### src/rtl/ofs_plat_shim_ccip_wr_rsp_unpack.sv
// CCI-P c1Rx write-response unpacker: buffers incoming response flits and expands
// each packed multi-line write ACK into one unpacked ACK per line.
module ofs_plat_shim_ccip_wr_rsp_unpack #(
    parameter int FIFO_DEPTH     = 16,
    parameter int ALM_FULL_SLACK = 4,
    parameter int MDATA_WIDTH    = 16,
    parameter int CL_NUM_WIDTH   = 2
) (
    input  logic                    clk,
    input  logic                    reset_n,
    input  logic                    in_valid,
    input  logic                    in_is_wr,
    input  logic                    in_packed,
    input  logic [CL_NUM_WIDTH-1:0] in_cl_num,
    input  logic [3:0]              in_type,
    input  logic [MDATA_WIDTH-1:0]  in_mdata,
    output logic                    out_valid,
    output logic [3:0]              out_type,
    output logic                    out_packed,
    output logic [CL_NUM_WIDTH-1:0] out_cl_num,
    output logic [MDATA_WIDTH-1:0]  out_mdata,
    output logic                    alm_full,
    output logic                    overflow
);

    localparam int PW = $clog2(FIFO_DEPTH);
    localparam int CW = PW + 1;
    localparam logic [CW-1:0] FULL_LVL = CW'(FIFO_DEPTH);
    localparam logic [CW-1:0] ALM_LVL  = CW'(FIFO_DEPTH - ALM_FULL_SLACK);

    typedef struct packed {
        logic                    is_wr;
        logic                    fmt;
        logic [CL_NUM_WIDTH-1:0] cl_num;
        logic [3:0]              rtype;
        logic [MDATA_WIDTH-1:0]  mdata;
    } entry_t;

    typedef enum logic {IDLE, EMIT} state_t;

    entry_t                  mem [FIFO_DEPTH];
    entry_t                  head, cur, cur_n;
    logic [PW-1:0]           wr_ptr, rd_ptr;
    logic [CW-1:0]           count, count_n;
    state_t                  state, state_n;
    logic [CL_NUM_WIDTH-1:0] beat, beat_n;
    logic                    ready, enq, deq, expand;
    logic                    out_valid_n, out_packed_n;
    logic [3:0]              out_type_n;
    logic [CL_NUM_WIDTH-1:0] out_cl_num_n;
    logic [MDATA_WIDTH-1:0]  out_mdata_n;

    assign head = mem[rd_ptr];
    // The expander is free once its last beat has gone out, so the next head can be
    // popped and its beat 0 emitted on the very next edge without a bubble.
    assign ready = (state == IDLE) || (beat == cur.cl_num);
    assign deq   = ready && (count != '0);
    assign enq   = in_valid && ((count != FULL_LVL) || deq);

    always_comb begin
        count_n = count;
        if (enq && !deq)
            count_n = count + CW'(1);
        else if (!enq && deq)
            count_n = count - CW'(1);
    end

    always_comb begin
        state_n      = state;
        beat_n       = beat;
        cur_n        = cur;
        expand       = 1'b0;
        out_valid_n  = 1'b0;
        out_type_n   = out_type;
        out_packed_n = out_packed;
        out_cl_num_n = out_cl_num;
        out_mdata_n  = out_mdata;
        if (ready) begin
            state_n = IDLE;
            if (deq) begin
                expand       = head.is_wr && head.fmt;
                cur_n        = head;
                beat_n       = '0;
                out_valid_n  = 1'b1;
                out_type_n   = head.rtype;
                out_mdata_n  = head.mdata;
                out_packed_n = expand ? 1'b0 : head.fmt;
                out_cl_num_n = expand ? '0 : head.cl_num;
                if (expand && (head.cl_num != '0))
                    state_n = EMIT;
            end
        end else begin
            beat_n       = beat + CL_NUM_WIDTH'(1);
            out_valid_n  = 1'b1;
            out_type_n   = cur.rtype;
            out_mdata_n  = cur.mdata;
            out_packed_n = 1'b0;
            out_cl_num_n = beat + CL_NUM_WIDTH'(1);
        end
    end

    always_ff @(posedge clk) begin
        if (enq)
            mem[wr_ptr] <= '{is_wr: in_is_wr, fmt: in_packed, cl_num: in_cl_num,
                             rtype: in_type, mdata: in_mdata};
    end

    always_ff @(posedge clk) begin
        if (!reset_n) begin
            state      <= IDLE;
            beat       <= '0;
            cur        <= '0;
            wr_ptr     <= '0;
            rd_ptr     <= '0;
            count      <= '0;
            out_valid  <= 1'b0;
            out_type   <= '0;
            out_packed <= 1'b0;
            out_cl_num <= '0;
            out_mdata  <= '0;
            alm_full   <= 1'b1;
            overflow   <= 1'b0;
        end else begin
            state      <= state_n;
            beat       <= beat_n;
            cur        <= cur_n;
            if (enq) wr_ptr <= wr_ptr + PW'(1);
            if (deq) rd_ptr <= rd_ptr + PW'(1);
            count      <= count_n;
            out_valid  <= out_valid_n;
            out_type   <= out_type_n;
            out_packed <= out_packed_n;
            out_cl_num <= out_cl_num_n;
            out_mdata  <= out_mdata_n;
            alm_full   <= (count_n >= ALM_LVL);
            if (in_valid && !enq) overflow <= 1'b1;
        end
    end

endmodule

### config.mk
export PLATFORM = asap7
export DESIGN_NAME = ofs_plat_shim_ccip_wr_rsp_unpack
export DESIGN_NICKNAME = d
export VERILOG_FILES = /design/src/rtl/ofs_plat_shim_ccip_wr_rsp_unpack.sv
export SDC_FILE = /design/constraint.sdc
export NUM_CORES = 1
export LEC_CHECK = 0
export ABC_AREA = 0
export CORE_ASPECT_RATIO = 1.5
export CORE_MARGIN = 1.2
export CORE_UTILIZATION = 42
export CORNER = BC
export DETAILED_ROUTE_END_ITERATION = 12
export DONT_BUFFER_PORTS = 1
export MAX_ROUTING_LAYER = M5
export PLACE_DENSITY = 0.64
export REMOVE_ABC_BUFFERS = 1
export SYNTH_ARGS = -nofsm -noshare
export SYNTH_HDL_FRONTEND = slang
export SYNTH_SLANG_ARGS = --single-unit
### constraint.sdc
# times in ps, capacitances in fF
create_clock -name clk -period 295 [get_ports clk]
set_input_delay 44.25 -clock clk [delete_from_list [all_inputs] [get_ports clk]]
set_output_delay 44.25 -clock clk [all_outputs]
set_load 2 [all_outputs]
==> flow_results.org, run 1 <==
** Timing
- Clock skew on the completed layout was measured at approximately 8.3 ps.
- Final number of hold-violating endpoints :: 0
- Number of setup violations in the final report :: 0
- Final sum of negative setup slack :: 0 ps
- Max Transition Viols Final :: 0
- Headroom to the max-slew limit came out at between 30% and 40%.
- Setup repair after global routing left no endpoint under its margin.
- At the pin with the least slew margin, the transition time is 202 ps.
- Max frequency :: around 3700 MHz
- Setup slack of the critical path after layout :: 21.6 ps
- Clock period minus worst slack :: roughly 270 ps
- Final period util :: approximately 93%

** Clock network
- In this run, CTS created clock tree buffers numbering 22.
- Hold-fix buffers at CTS :: 33
- CTS H-tree lvls :: 1
- CTS tree :: built
- Counting every sink on the clock net gives roughly 450.
- Postcts setup bufs :: 0
- The tree is rooted in a BUFx8_ASAP7_75t_R.
- CTS resizes :: 0
- Clock-pin slew was measured on the worst setup and hold paths at 17 ps.
- Longest Clk Path Bufs :: 3
- Clock latency on the worst-skew pair :: about 73 ps

** Logic synthesis
- In the post-synthesis netlist, the biggest area contributors are DFFHQNx1_ASAP7_75t_R (43%), NOR2x1_ASAP7_75t_R (10%), AO21x1_ASAP7_75t_R (9.1%).
- Post-synthesis sequential area ratio :: 43.3%
- Synthesis handed over a netlist of roughly 2,400 instances.
- Summed over its instances, the top area cell type makes up between 40% and 50% of the synthesized netlist area.
- Total standard cell area after synthesis :: approximately 300 um2
- The biggest area contributor in the post-synthesis netlist is DFFHQNx1_ASAP7_75t_R.
- For this run, the number of Yosys warnings is 1.
- The synthesized design contains around 450 register bits.
- Counting distinct cell types in the post-synthesis netlist gives 39.
- In this run the mean area of a mapped cell was approximately 0.13 um2.

** Power
- Switch Pwr :: around 2500 uW
- Sequential cells account for around 42% of the total power.
- Combinational power share :: roughly 37%
- Of the total power, the clock network draws between 20% and 30%.
- Cell-internal power :: between 5000 and 6000 uW
- Max rail drop VDD :: 9420 uV
- Switching fraction of total power :: a little under a third
- Power per Cell Area :: ~25,000 nW/um2
- The analysis attributes to cell leakage a power of slightly above 0.2 uW.

** Routing
- Vias post-DR :: just under 20,000
- In the routed design, unresolved DRC markers number 0.
- The detailed router finished its first iteration with around 400 violations.
- The first TritonRoute pass finished after 4 iterations.
- Wirelength, routed :: between 6 and 7 mm
- After detailed routing, the average wire length per cell comes to roughly 2.5 um.
- Post-detailed-route count of antenna-violating nets :: 0
- Via-per-instance ratio :: about 7.6

** Worst setup path
- The critical path is of the reg2reg type.
- The worst register-to-register path has a setup slack of between 20 and 25 ps.
- Capture point of the worst reg-to-reg path :: cur[12]
- STA puts the critical path data required time at between 300 and 400 ps.
- In this run the worst path has a maximum fanout of 31.
- Number of cell instances on the worst register-to-register path :: 7
- Data arrives at the worst endpoint at 340 ps.
- Element type at the critical path start :: register
- Critical path endpoint category :: register
- Worst flop-to-flop path startpoint :: beat[1]

** Layout
- Non-filler instance count after layout :: around 2,600
- Relative to the synthesized area, the layout overhead comes to 3.21%.
- # nets final :: approximately 2,400
- In the final layout, the share of cells above drive strength 1 is approximately a quarter.
- The repair_antennas step left the layout with diodes totalling 0.

** Worst hold path
- For hold timing, the worst endpoint is mem[0][9].
- Number of stages on the worst hold path :: 2
- In this run the worst hold path is classified as in2reg.
- Startpoint of the most critical hold path :: in_mdata[9]

** Floorplan
- Die Ht :: between 30 and 40 um
- Initial core utilization :: approximately 43%
- The core region is 716 um2.
- Row generation in the floorplan step produced approximately 120 rows.
- Die Area :: 863 um2
- In this run the horizontal extent of the chip is ~24 um.
- Number of placed I/O pins :: 53

** Placed design
- Setup Slack @ Placement :: 34.2 ps
- Input and output buffers added on the ports amount to 0.
- Estimated wirelength of the detail-placed design :: roughly 4.0 mm
- Placed Cells :: 2,517
- Final estimated routing congestion in global placement :: slightly below 0.6

** Run status
- Result of the run :: finished clean

** GRT
- Entering global routing, the biggest net connects 64 pins.
- M3 GRT Util :: about a fifth
- Via count of the first global-routing pass :: 17,800
- In this run the most used layer during global routing was M2.
- For this run, global-route usage on M4 was measured as 1.16%.
- All-layer global routing usage :: between 10% and 20%
- The first global-routing pass estimated 9.83 mm of wire.
- Fraction of M2 tracks used by global routing :: 21.2%
- Residual overflow from global routing :: 0

** Flow run
- Reported max-cap violation count :: 0
[critical path, cell delays in order, from the launching register on]
cell	delay (ps)
DFFHQNx1_ASAP7_75t_R	47
XNOR2x2_ASAP7_75t_R	30
AO21x2_ASAP7_75t_R	20
BUFx6f_ASAP7_75t_R	25
AND2x2_ASAP7_75t_R	41
BUFx6f_ASAP7_75t_R	23
OA21x2_ASAP7_75t_R	30
OA21x2_ASAP7_75t_R	17
[cells in the final DEF, fill, tap and decap left out, types with 3 or more instances in the layout]
master / netlist / routed
DFFHQNx1_ASAP7_75t_R: 452 / 451
NOR2x1_ASAP7_75t_R: 365 / 365
AO21x1_ASAP7_75t_R: 316 / 316
NAND2x1_ASAP7_75t_R: 234 / 234
INVx1_ASAP7_75t_R: 215 / 214
OA211x2_ASAP7_75t_R: 182 / 182
OA21x2_ASAP7_75t_R: 116 / 116
OR3x1_ASAP7_75t_R: 107 / 107
AND3x1_ASAP7_75t_R: 59 / 56
AO21x2_ASAP7_75t_R: 41 / 41
BUFx2_ASAP7_75t_R: 142 / 41
BUFx3_ASAP7_75t_R: 39 / 39
BUFx6f_ASAP7_75t_R: 10 / 37
AND2x2_ASAP7_75t_R: 32 / 32
OAI21x1_ASAP7_75t_R: 22 / 22
BUFx16f_ASAP7_75t_R: 0 / 20
OR2x2_ASAP7_75t_R: 7 / 7
AOI21x1_ASAP7_75t_R: 6 / 6
XNOR2x2_ASAP7_75t_R: 5 / 5
AO22x1_ASAP7_75t_R: 5 / 5
OA33x2_ASAP7_75t_R: 4 / 4
AND3x2_ASAP7_75t_R: 1 / 4
BUFx4f_ASAP7_75t_R: 6 / 4
INVx3_ASAP7_75t_R: 0 / 4
AND5x2_ASAP7_75t_R: 3 / 3
XOR2x2_ASAP7_75t_R: 3 / 3
OR4x1_ASAP7_75t_R: 3 / 3
AND4x2_ASAP7_75t_R: 0 / 3
BUFx8_ASAP7_75t_R: 0 / 3
[layer usage]
layer | up-vias | wire, um
M6 | 0 | 0
M5 | 0 | 86
M2 | 11100 | 2630
M1 | 7774 | -
M4 | 63 | 451
M3 | 790 | 3310
M7 | - | 0
[per-stage QoR]
| stage | util, % | hold WS [ps] | cell area [um2] | total power [uW] |
|---|---|---|---|---|
| floorplan | - | 43.6 | 287 | 5700 |
| global placement | 42.2 | 44.8 | 303 | 6150 |
| detailed placement | 42.2 | 44.8 | 303 | 6170 |
| CTS | 43.8 | 0.0364 | 314 | 7790 |
| global route | 43.9 | 0.196 | 314 | 8000 |
| finish | 43.9 | 1.46 | 314 | 7780 |
[layout make-up]
type                       count  area [um2]
fill                        3471         402
multi-input combinational   1531         145
sequential                   452         132
timing repair buffer         113        11.5
inverter                     216        9.48
clock buffer                  34        8.60
tap                          242        7.06
clock inverter                 6       0.496
[power groups by stage]
stage / registers, uW / clock network (uW) / logic, uW
final: 3300 / 1630 / 2860
after global routing: 3320 / 1700 / 2980
after detailed placement: 3380 / 0 / 2790
after floorplan: 3520 / 0 / 2180
after global placement: 3370 / 0 / 2780
after CTS: 3300 / 1640 / 2850
[synthesized netlist by cell type (all sizes together)]
master	number
DFFHQN	452
NOR2	366
AO21	357
NAND2	234
INV	216
BUF	205
OA211	182
OA21	116
OR3	107
AND3	62
AND2	32
OAI21	22
OR2	8
XNOR2	7
AOI21	6
AND4	5
AO22	5
OA33	4
OR4	4
AND5	3
XOR2	3
AO221	2
AO32	2
AO31	1
OA22	1
OA31	1
OR5	1
[flip-flops by register name, summed over array words and instances, names as in the netlist, named ones only]
name and cells:
out_valid 1, mem 384, wr_ptr 4, rd_ptr 4
overflow 1, out_packed 1, alm_full 1, out_type 4
beat 2, out_cl_num 2, state 1, out_mdata 16
count 5, cur 22
[worst max path at each step]
| stage | slack [ps] | start | to |
|---|---|---|---|
| finish | 22 | beat[1] | cur[12] |
| global route | 23 | beat[0] | out_mdata[5] |
| CTS | 34 | count[3] | mem[1][13] |
| detailed placement | 34 | count[1] | mem[1][11] |
| global placement | 36 | register | out_mdata[9] |
| floorplan | -968 | register | out_cl_num[1] |
[cells by family (layout without fill, tap and decap cells)]
kind of cell	after synthesis	in the layout	synth area share, %
compound gates	699	699	23.2
simple gates	822	822	24.0
buf+inv	421	369	9.02
xor+xnor	10	10	0.536
flops	452	452	43.3
No activity file was read; power rests on OpenSTA's default activity.
==> run 2, diff against run 1 <==
--- a/config.mk
+++ b/config.mk
@@ -6,6 +6,8 @@
 export NUM_CORES = 1
 export LEC_CHECK = 0
 export ABC_AREA = 0
+export CELL_PAD_IN_SITES_DETAIL_PLACEMENT = 0
+export CELL_PAD_IN_SITES_GLOBAL_PLACEMENT = 2
 export CORE_ASPECT_RATIO = 1.5
 export CORE_MARGIN = 1.2
 export CORE_UTILIZATION = 42
@@ -13,7 +15,7 @@
 export DETAILED_ROUTE_END_ITERATION = 12
 export DONT_BUFFER_PORTS = 1
 export MAX_ROUTING_LAYER = M5
-export PLACE_DENSITY = 0.64
+export PLACE_DENSITY = 0.86
 export REMOVE_ABC_BUFFERS = 1
 export SYNTH_ARGS = -nofsm -noshare
 export SYNTH_HDL_FRONTEND = slang
==> flow_results.org, run 2 (synthesized netlist as in run 1, its figures left out) <==
** Run status
- Result of the run :: finished clean

** Clock network
- The clock sink count came to 452 (unchanged).
- Reg clk slew, reported paths :: 18 ps (about the same)
- The number of H-tree levels was 1 (unchanged).
- The number of buffers on the longest clock path is 3 (unchanged).
- Clock latency on the worst-skew pair :: 73 ps (about the same)
- The total clock buffers created by CTS came to 22 (unchanged).
- Root buffer cell :: BUFx8_ASAP7_75t_R
- CTS tree :: built
- The number of buffers inserted to repair setup after CTS was 0 (unchanged).

** Worst setup path
- The critical path goes through BUFx6f, BUFx24, NAND2x1, OA211x2, OR3x1, AND3x1, OA21x2, OA21x2.
- STA classifies the critical path endpoint as a register.
- Element type at the critical path start :: register
- Data arrival at the endpoint of the critical path :: 334 ps (-7 ps)
- The internal reg-to-reg setup slack was 22 ps (about the same).
- The largest fanout of any net on the critical path was 56 (+81%).
- Most used cell along the critical path :: OA21x2_ASAP7_75t_R
- Slowest stage cell on the critical path :: DFFHQNx3_ASAP7_75t_R
- Instance count on the critical path :: 8 (+1)
- The required time of the worst setup path was 356 ps (-6 ps).
- Slowest cell delay on critical path :: 58 ps (+11 ps)
- Cell type group with the largest total delay on the critical path :: flip-flops
- Critical path buffer and inverter count :: 2 (unchanged)
- Worst setup path category :: reg2reg
- The path depth of the worst reg2reg path is 8 (+1).

** Layout
- The net count reported at finish came to 2,365 (+0.085%).
- The antenna cell count is 0 (unchanged).
- Final core occ :: 43.9% (about the same)
- Reg with most FFs :: mem
- In the layout the commonest cells are DFFHQNx1_ASAP7_75t_R (451), NOR2x1_ASAP7_75t_R (365), AO21x1_ASAP7_75t_R (316).
- Flip-flop count of the largest register after layout :: 384 (unchanged)
- The share of final-layout standard cells stronger than drive strength 1 is 24.1% (+0.075 points).
- Largest registers :: mem: 384 flops, cur: 22 flops, out_mdata: 16 flops
- The synthesis-to-layout area growth came to 3.22% (about the same).
- Leaving out fill and tap cells, the most frequent cell in the layout is DFFHQNx1_ASAP7_75t_R.

** GRT
- The wire length of the first global-routing pass came to 9.69 mm (-1.4%).
- The total track usage is 11.3% (-0.16 points).
- Residual overflow from global routing :: 0 (unchanged)
- Largest net degree at the start of global routing :: 67 (+4.7%)
- Via count of the first global-routing pass :: 17,600 (-0.96%)

** Routing
- The wire length on M2 was 2.63 mm (+0.19%).
- Routed wl M4 :: 397 um (-12%)
- The total routed wirelength is 6.40 mm (-1.2%).
- The via count of the routed design is 19,500 (-1.3%).
- Via-per-instance ratio :: 7.50 (-1.3%)
- The per-cell routed wire length came to 2.47 um (-1.2%).
- The M3 wire length is 3.27 mm (-1.1%).
- The number of violations reported at the end of detailed-routing iteration 0 is 371 (-7.0%).
- Remaining design rule violation count :: 0 (unchanged)
- The detailed-routing iteration count for the pre-antenna-repair pass came to 4 (unchanged).
- Post-detailed-route count of antenna-violating nets :: 0 (unchanged)

** Timing
- RSZ-0062 raised after global routing :: no
- The final worst setup slack was 22.4 ps (+0.797 ps).
- Worst max-slew margin expressed relative to the limit :: 34.3% (-2.7 points)
- Max frequency :: 3670 MHz (+0.29%)
- The total setup violations reported at the end of the flow was 0 (unchanged).
- Final number of hold-violating endpoints :: 0 (unchanged)
- Final period util :: 92.4% (-0.27 points)
- Max Transition Viols Final :: 0 (unchanged)
- Final worst clock skew :: 8.33 ps (+0.0397 ps)
- The post-route worst hold slack is 2.88 ps (+1.42 ps).
- Clock period minus worst slack :: 273 ps (-0.797 ps)
- Measured slew at the worst slew-check pin :: 210 ps (+8.52 ps)

** Worst hold path
- Worst Hold Class :: in2reg
- The depth of the worst hold-timing path came to 2 (unchanged).

** Placed design
- PortBufs :: 0 (unchanged)
- Estimated wirelength of the detail-placed design :: 3.93 mm (-1.6%)
- The global placement routability congestion came to 0.602 (+1.6%).
- Setup Slack @ Placement :: 33.5 ps (-0.643 ps)

** Floorplan
- Row Count :: 121 (unchanged)
- The width of the die is 24.4 um (unchanged).
- The die outline area is 863 um2 (unchanged).
- Number of placed I/O pins :: 53 (unchanged)
- The effective utilization at floorplan came to 42.5% (unchanged).
- Core footprint :: 716 um2 (unchanged)
- Die Ht :: 35.4 um (unchanged)

** Power
- Max rail drop VDD :: 13,700 uV (+45%)
- The total power per unit cell area was 24,700 nW/um2 (-0.33%).
- Leakage Power :: 0.202 uW (-0.10%)

** Flow run
- Reported max-cap violation count :: 0 (unchanged)
-- run 2: path summary, 6_finish.rpt --
path          startpoint       endpoint
max             register        cur[19]
min          in_mdata[1]      mem[4][1]
max reg2reg     register        cur[19]
min reg2reg      cur[10]  out_mdata[10]
-- run 2: where the power goes --
part           internal, uW  switching (uW)  leakage [uW]
clock                   817             800       0.00866
sequential             2980             310        0.0636
combinational          1490            1350         0.130
total                  5290            2460         0.202
-- run 2: timing repair --
item / in CTS / in global routing
gates resized for setup: 0 / 0
hold buffers: 47 / 0
hold endpoints to repair: 451 / 0
-- run 2: per-stage QoR --
stage | setup TNS, ps | cell area (um2) | total power (uW) | instances
2_1_floorplan | -48429 | 287 | 5700 | 2199
3_3_place_gp | 0 | 302 | 6140 | 2509
3_5_place_dp | 0 | 302 | 6160 | 2509
4_1_cts | 0 | 314 | 7790 | 2595
5_1_grt | 0 | 314 | 7990 | 2595
6_report | 0 | 314 | 7750 | 2595
-- run 2: final cells by class --
class	count	area, um2
well taps	242	7.06
clock buffers	35	8.63
inverters	216	9.48
fillers	3544	402
flip-flops and latches	452	132
repair buffers	115	11.6
clock inverters	4	0.335
multi-input cells	1531	145
-- run 2: worst register-to-register path: cells and delay by family, from the launching register on --
kind	cells	stage delay [ps]
flip-flops	1	58
AO/OA/AOI/OAI	3	58
buffers and inverters	2	61
AND/OR/NAND/NOR	3	86
-- run 2: routing by layer --
metal,global-route usage [%],vias up,share of wire (%)
M6,-,0,0
M1,-,7777,-
M3,18.8,708,51
M7,-,-,0
M5,1.27,0,1.5
M4,1.20,80,6.2
M2,20.6,10900,41
